===== src/rtl/atp_card_pin_authenticator.sv =====
// ATP card/PIN authenticator: card detect, ID latch, PIN check with retry limit, lockout and timeout.
// Optional customer-ID blacklist is built when ATP_AUTH_BLACKLIST_EN is defined.
module atp_card_pin_authenticator #(
    parameter int MAX_ATTEMPTS   = 3,
    parameter int TIMEOUT_CYCLES = 39062
) (
    input  logic       clk,
    input  logic       reset_n,
    input  logic       card_inserted,
    input  logic [7:0] card_data,
    input  logic [3:0] expected_pin,
    input  logic [3:0] pin,
    input  logic       pin_valid,
    input  logic       session_done,
    output logic [7:0] customer_id,
    output logic       authorized,
    output logic       auth_fail,
    output logic       card_locked,
    output logic       auth_timeout,
    output logic [1:0] attempts_left
);

    typedef enum logic [2:0] {
        S_IDLE      = 3'd0,
        S_CARD_READ = 3'd1,
        S_WAIT_PIN  = 3'd2,
        S_CHECK     = 3'd3,
        S_AUTH_OK   = 3'd4,
        S_LOCKED    = 3'd5,
        S_EJECT     = 3'd6
    } state_t;

    localparam logic [1:0]  MAX_ATT    = 2'(MAX_ATTEMPTS);
    localparam logic [15:0] TIMER_LAST = 16'(TIMEOUT_CYCLES - 1);

    state_t      state_r;
    state_t      state_nxt_s;
    logic [15:0] timer_r;
    logic [15:0] timer_nxt_s;
    logic [3:0]  pin_r;
    logic [3:0]  pin_nxt_s;
    logic [7:0]  customer_id_r;
    logic [7:0]  customer_id_nxt_s;
    logic [1:0]  attempts_r;
    logic [1:0]  attempts_nxt_s;
    logic        authorized_r;
    logic        authorized_nxt_s;
    logic        card_locked_r;
    logic        card_locked_nxt_s;
    logic        auth_fail_r;
    logic        auth_fail_nxt_s;
    logic        auth_timeout_r;
    logic        auth_timeout_nxt_s;

    logic        pin_match_s;
    logic        timer_done_s;
    logic [1:0]  attempts_dec_s;
    logic        bl_hit_s;

    assign pin_match_s    = (pin_r == expected_pin);
    assign timer_done_s   = (timer_r == TIMER_LAST);
    assign attempts_dec_s = (attempts_r == 2'd0) ? 2'd0 : (attempts_r - 2'd1);

    // State register
    always_ff @(posedge clk or negedge reset_n) begin
        if (!reset_n) begin
            state_r <= S_IDLE;
        end else begin
            state_r <= state_nxt_s;
        end
    end

    // Next-state decode; card removal always wins over keypad and timeout
    always_comb begin
        state_nxt_s = S_IDLE;
        case (state_r)
            S_IDLE: begin
                if (card_inserted) state_nxt_s = S_CARD_READ;
                else               state_nxt_s = S_IDLE;
            end
            S_CARD_READ: begin
                if (bl_hit_s) state_nxt_s = S_LOCKED;
                else          state_nxt_s = S_WAIT_PIN;
            end
            S_WAIT_PIN: begin
                if (!card_inserted)    state_nxt_s = S_IDLE;
                else if (pin_valid)    state_nxt_s = S_CHECK;
                else if (timer_done_s) state_nxt_s = S_EJECT;
                else                   state_nxt_s = S_WAIT_PIN;
            end
            S_CHECK: begin
                if (pin_match_s)                 state_nxt_s = S_AUTH_OK;
                else if (attempts_dec_s == 2'd0) state_nxt_s = S_LOCKED;
                else                             state_nxt_s = S_WAIT_PIN;
            end
            S_AUTH_OK: begin
                if (!card_inserted)    state_nxt_s = S_IDLE;
                else if (session_done) state_nxt_s = S_EJECT;
                else                   state_nxt_s = S_AUTH_OK;
            end
            S_LOCKED: begin
                if (!card_inserted) state_nxt_s = S_IDLE;
                else                state_nxt_s = S_LOCKED;
            end
            S_EJECT: begin
                if (!card_inserted) state_nxt_s = S_IDLE;
                else                state_nxt_s = S_EJECT;
            end
            default: state_nxt_s = S_IDLE;
        endcase
    end

    // Output/datapath decode; levels follow the destination state so they change on the entry edge
    always_comb begin
        timer_nxt_s        = timer_r;
        pin_nxt_s          = pin_r;
        customer_id_nxt_s  = customer_id_r;
        attempts_nxt_s     = attempts_r;
        auth_fail_nxt_s    = 1'b0;
        auth_timeout_nxt_s = 1'b0;
        authorized_nxt_s   = (state_nxt_s == S_AUTH_OK);
        card_locked_nxt_s  = (state_nxt_s == S_LOCKED);
        case (state_r)
            S_IDLE: begin
                if (card_inserted) customer_id_nxt_s = card_data;
                else               customer_id_nxt_s = customer_id_r;
            end
            S_CARD_READ: begin
                timer_nxt_s = 16'd0;
                if (bl_hit_s) attempts_nxt_s = 2'd0;
                else          attempts_nxt_s = MAX_ATT;
            end
            S_WAIT_PIN: begin
                if (!card_inserted) begin
                    timer_nxt_s = timer_r;
                end else if (pin_valid) begin
                    pin_nxt_s   = pin;
                    timer_nxt_s = 16'd0;
                end else if (timer_done_s) begin
                    auth_timeout_nxt_s = 1'b1;
                end else begin
                    timer_nxt_s = (timer_r == 16'hFFFF) ? timer_r : (timer_r + 16'd1);
                end
            end
            S_CHECK: begin
                if (pin_match_s) begin
                    attempts_nxt_s = attempts_r;
                end else begin
                    auth_fail_nxt_s = 1'b1;
                    attempts_nxt_s  = attempts_dec_s;
                    timer_nxt_s     = 16'd0;
                end
            end
            default: begin
                timer_nxt_s = timer_r;
            end
        endcase
    end

    // Registered outputs and datapath
    always_ff @(posedge clk or negedge reset_n) begin
        if (!reset_n) begin
            timer_r        <= 16'd0;
            pin_r          <= 4'd0;
            customer_id_r  <= 8'd0;
            attempts_r     <= MAX_ATT;
            authorized_r   <= 1'b0;
            card_locked_r  <= 1'b0;
            auth_fail_r    <= 1'b0;
            auth_timeout_r <= 1'b0;
        end else begin
            timer_r        <= timer_nxt_s;
            pin_r          <= pin_nxt_s;
            customer_id_r  <= customer_id_nxt_s;
            attempts_r     <= attempts_nxt_s;
            authorized_r   <= authorized_nxt_s;
            card_locked_r  <= card_locked_nxt_s;
            auth_fail_r    <= auth_fail_nxt_s;
            auth_timeout_r <= auth_timeout_nxt_s;
        end
    end

`ifdef ATP_AUTH_BLACKLIST_EN
    logic [7:0] bl_id_r [4];
    logic [3:0] bl_valid_r;
    logic [1:0] bl_wptr_r;
    logic       bl_write_s;

    // Only PIN-driven lockouts are recorded; a blacklist hit is already stored
    assign bl_write_s = (state_r == S_CHECK) && (state_nxt_s == S_LOCKED);

    // Blacklist lookup against the latched customer ID
    always_comb begin
        bl_hit_s = 1'b0;
        for (int i = 0; i < 4; i++) begin
            bl_hit_s = bl_hit_s | (bl_valid_r[i] && (bl_id_r[i] == customer_id_r));
        end
    end

    // Blacklist storage, oldest entry replaced when full
    always_ff @(posedge clk or negedge reset_n) begin
        if (!reset_n) begin
            for (int i = 0; i < 4; i++) begin
                bl_id_r[i] <= 8'd0;
            end
            bl_valid_r <= 4'd0;
            bl_wptr_r  <= 2'd0;
        end else if (bl_write_s) begin
            bl_id_r[bl_wptr_r]    <= customer_id_r;
            bl_valid_r[bl_wptr_r] <= 1'b1;
            bl_wptr_r             <= bl_wptr_r + 2'd1;
        end else begin
            bl_wptr_r <= bl_wptr_r;
        end
    end
`else
    assign bl_hit_s = 1'b0;
`endif

    assign customer_id   = customer_id_r;
    assign authorized    = authorized_r;
    assign auth_fail     = auth_fail_r;
    assign card_locked   = card_locked_r;
    assign auth_timeout  = auth_timeout_r;
    assign attempts_left = attempts_r;

endmodule


===== config.mk =====
export PLATFORM = ihp-sg13g2
export DESIGN_NAME = atp_card_pin_authenticator
export DESIGN_NICKNAME = d
export VERILOG_FILES = /design/src/rtl/atp_card_pin_authenticator.sv
export SDC_FILE = /design/constraint.sdc
export NUM_CORES = 1
export LEC_CHECK = 0
export ABC_AREA = 1
export BUFFER_PORTS_ARGS = -buffer_cell sg13g2_buf_4
export CORE_UTILIZATION = 30
export CTS_CLUSTER_SIZE = 7
export DETAILED_ROUTE_END_ITERATION = 12
export REMOVE_ABC_BUFFERS = 1
export SKIP_CTS_REPAIR_TIMING = 1
export SYNTH_ARGS = -nofsm -noshare
export SYNTH_HDL_FRONTEND = slang
export SYNTH_SLANG_ARGS = --single-unit

===== constraint.sdc =====
create_clock -name clk -period 1.9 [get_ports clk]
set_input_delay 0.19 -clock clk [delete_from_list [all_inputs] [get_ports clk]]
set_output_delay 0.19 -clock clk [all_outputs]
set_load 0.03 [all_outputs]

Word level (Yosys, flattened, before mapping)
Index checks and enable logic that the tools add are counted.
{"block": "totals", "reg_bits": 37, "latchBits": 0, "ramBits": 0, "rom_bits": 0, "in_bits": 21, "out_inout_bits": 14, "word_cells": 61, "memories": 0}
{"block": "classes", "add_sub_neg": 2, "n_mul": 0, "n_div": 0, "order_cmp": 0, "n_eq_ne": 15, "shifts": 0, "muxes": 26, "bitwise_logic": 0, "n_reduce_logical": 9}
{"op": "2-to-1 mux 16 bit", "count": 5}
{"op": "one-hot mux 16 bit (3 select lines)", "count": 1}
{"op": "== test 16 bit (second input constant)", "count": 2}
{"op": "2-to-1 mux 3 bit", "count": 8}
{"op": "one-hot mux 3 bit (7 select lines)", "count": 1}
{"op": "adder 16 x 1 -> 16 bit (second input constant)", "count": 1}
{"op": "== test 3 bit (second input constant)", "count": 5}
{"op": "2-to-1 mux 1 bit", "count": 7}
{"op": "== test 3 x 2 -> 1 bit (second input constant)", "count": 2}
{"op": "2-to-1 mux 2 bit", "count": 3}
{"op": "!= test 3 bit (second input constant)", "count": 2}
{"op": "AND reduction 5 bit", "count": 1}
{"op": "== test 4 bit", "count": 1}
{"op": "zero test 2 bit", "count": 2}
{"op": "!= test 2 bit (second input constant)", "count": 2}
{"op": "one-hot mux 2 bit (2 select lines)", "count": 1}
{"op": "AND reduction 2 bit", "count": 2}
{"op": "== test 3 x 1 -> 1 bit (second input constant)", "count": 1}
{"op": "zero test 3 bit", "count": 1}
{"op": "AND reduction 3 bit", "count": 1}
{"op": "nonzero test 3 bit", "count": 1}
{"op": "nonzero test 2 bit", "count": 1}
{"op": "subtractor 2 x 1 -> 2 bit (second input constant)", "count": 1}

Depth between registers and ports, before layout
{"block": "logic_depth", "ltp_word": 7, "ltp_mapped": 13, "depth_no_buf": 13}

Least setup slack after synthesis
OpenSTA, ideal clock, no wires.
{"block": "synth_timing", "path_kind": "register -> register", "startpoint": "reg timer_r[0]", "endpoint": "reg timer_r[9]", "setup_time_ns": 0.118, "arrival_time_ns": 1.544, "required_time_ns": 1.782, "setup_slack_ns": 0.237, "path_stages_with_launch": 14, "n_path_buf": 1, "period_less_slack_ns": 1.663, "path_cell_list": "dfrbpq_1 > nand2_2 > nor3_2 > nand4_1 > nor3_2 > nand4_1 > nor3_2 > nand3_1 > nand2_1 > nand2_2 > nand2_2 > buf_8 > nand2_2 > nand2_1"}
{"block": "synth_via", "elab_chain_cells": 6, "word_cells_on_any_way": 11, "classes_between": "1 x add/sub; 4 x eq/ne; 5 x mux; 1 x reduce/logical"}
{"item": "from (decl)", "line_no": "38", "text": "logic [15:0] timer_r;"}
{"item": "from (signal assigned)", "line_no": "172", "text": "timer_r <= timer_nxt_s;"}
{"item": "adder 16 x 1 -> 16 bit", "line_no": "142", "text": "timer_nxt_s = (timer_r == 16'hFFFF) ? timer_r : (timer_r + 16'd1);"}
{"item": "2-to-1 mux 16 bit", "line_no": "142"}
{"item": "2-to-1 mux 16 bit", "line_no": "139", "text": "end else if (timer_done_s) begin"}
{"item": "2-to-1 mux 16 bit", "line_no": "136", "text": "end else if (pin_valid) begin"}
{"item": "2-to-1 mux 16 bit", "line_no": "134", "text": "if (!card_inserted) begin"}
{"item": "one-hot mux 16 bit (3 select lines)", "line_no": "123", "text": "case (state_r)"}
Parallel ways exist; a longest one is shown, timed or not. The select of a mux whose other input is x is not followed.
A chain may end at the register's enable or synchronous reset.

Worst setup path in the final report
{"block": "layout_timing", "startpoint": "reg timer_r[0]", "endpoint": "reg timer_r[3]"}
Same word-level chain as after synthesis.

==> metrics <==
status completed; DIE AREA between 20,000 and 25,000 um2; Synth Instances ~220; Hold Worst Slack approximately 0.16 ns; Slew HR roughly 88%; min Tclk post-route between 1.5 and 2 ns; synth unique cells 27; root buffer cell buf_4; clock latency on the worst-skew pair 0.22 ns; dominant synthesized flop cell dfrbpq_1; crit path kind flip-flop to flip-flop; Pleak between 400 and 500 nW; H-tree depth 3; CTS tree built; initial DRC count 96; Peak VDD IR ~6.3 mV; yosys warns 1; largest net degree at the start of global routing 9; Starting Density 30.8%; GPL Wtd Cong around 0.45; vias in the first global route ~1,700; Final setup viols 0; ANT nets after route 0; final worst clock skew ~0.0086 ns; Worst EP required around 2.0 ns; class of the worst hold path input pin to asynchronous set/reset pin; router iterations before antenna repair 4; first-pass GRT wire length 9.93 mm; crit-path max FO 8; Max Cap Viol 0; wire per inst about 22 um; synthesis-stage register bit count 37; clk slew on worst S/H paths roughly 0.050 ns; sequential share of the synthesized area between 50 and 60%; die width 143 um; commonest cells after routing, fill and taps aside buf_4, dfrbpq_1, nand2_1, nor2_1, inv_1; CP peak stage delay about 0.22 ns; Die Height around 140 um; clk buf depth 2; CTS Buf Count 9; initial antenna violation count 0; Crit. End Element flip-flop; via count 1,636; crit start category flip-flop; io pins 35; antenna fix cells 0; Slew @ Worst Pin just over 0.3 ns; Placement Cell Area 4090 um2; hpwl dp between 4 and 5 mm; RSZ-0062 raised after global routing false; Total GRT Usage about 4.3%; routed wire length roughly 6.1 mm; Final Util ~37%; commonest non-fill, non-tap cell in the layout buf_4; Slowest cell on crit path dfrbpq_2; CORE AREA roughly 11,000 um2; tap cell count 0; Post-route DRC 0; max-fanout violation count 0; period utilization about nine tenths; synthesis-to-finish area growth 21.5%; Syn Area/Cell around 16 um2; cell area after layout between 4000 and 5000 um2; # port buffers 34; final hold vios 0; critical-path cell list nand2_2 > nor3_2 > nand4_1 > nor3_2 > nand4_1 > nor3_2 > nand3_1 > nand2_1 > nand2_2 > nand2_2 > buf_8 > nand2_1 > nand2_1; Max Clk Rate slightly below 600 MHz; Rows 28; GRT overflow 0; Max Slew Vio Count 0; Sink Count 37; Arrival @ worst endpoint about 1.8 ns; share of layout cells above drive strength 1 between 20% and 30%; Post-Syn Area 3530 um2; nets 303; pwr/cell area 584 nW/um2; Post-Route Setup TNS 0 ns; Vias/cell ~5.8
[Yosys cell counts (2+ instances only)]
| cell type | count | area (um2) |
|---|---|---|
| nor3_1 | 16 | 145 |
| o21ai_1 | 2 | 18.1 |
| nand2_2 | 14 | 152 |
| nand3_1 | 21 | 191 |
| nand4_1 | 3 | 32.7 |
| nor3_2 | 3 | 49.0 |
| buf_1 | 4 | 29.0 |
| mux2_1 | 12 | 218 |
| nor4_1 | 4 | 43.5 |
| dfrbpq_1 | 37 | 1810 |
| a21oi_1 | 3 | 27.2 |
| nor2_1 | 32 | 232 |
| xnor2_1 | 4 | 58.1 |
| nand2_1 | 33 | 240 |
| inv_1 | 24 | 131 |
[stage by stage]
step           power [mW]  instances  setup slack (ns)
6_report             2.50        283             0.195
5_1_grt              2.64        283            0.0373
4_1_cts              2.50        280            0.0793
3_5_place_dp         2.13        268             0.100
3_3_place_gp         2.13        268             0.181
2_1_floorplan        1.81        218             0.114
[worst paths after layout]
kind	start	to	slack (ns)	depth (start not counted)
setup / recovery	timer_r[0]	timer_r[3]	0.20	13
min in group clk	card_inserted	auth_timeout	0.16	2
hold reg to reg	timer_r[13]	timer_r[13]	0.30	2
setup reg to reg	timer_r[0]	timer_r[3]	0.20	13
max in group asynchronous	reset_n	card_locked	1.26	3
hold / removal	reset_n	timer_r[13]	0.16	1
[sequential cells by signal, indices dropped and copies added, names as in the netlist]
name           count
auth_fail          1
authorized         1
state_r            3
timer_r           16
card_locked        1
customer_id        8
attempts_left      2
auth_timeout       1
pin_r              4
[metal layers]
metal / up-vias / wire, um / part of all wire (%) / track usage, %
Metal2: 735 / 3140 / 51 / 10.3
Metal4: 0 / 129 / 2.1 / 0
Metal1: 877 / - / - / -
Metal5: - / 0 / 0 / 0
Metal3: 24 / 2850 / 47 / 7.17
[layout make-up]
| cell class | count | area, um2 |
|---|---|---|
| timing repair buffer | 53 | 670 |
| sequential | 37 | 1820 |
| clock inverter | 3 | 16.3 |
| fill | 743 | 7150 |
| inverter | 25 | 138 |
| multi-input combinational | 156 | 1510 |
| clock buffer | 9 | 131 |
[worst max-delay path: cells and delay by family, from the launching register on]
kind | cells | cell delay, ns
buffers and inverters | 1 | 0.10
DFF | 1 | 0.22
and+or+nand+nor | 12 | 1.26
[report_power, final]
part           internal [mW]  switching, mW
logic                  0.349          0.395
registers               1.32         0.0805
clock network          0.178          0.182
total                   1.85          0.658
[logic make-up after synthesis]
kind of cell,share of synthesized area (%)
and+or+nand+nor,33.1
DFF,51.4
buffers and inverters,5.66
xor gates and xnor gates,2.06
AOI/OAI and AO/OA,1.59
muxes,6.18
(Power assumes the default switching activity.)
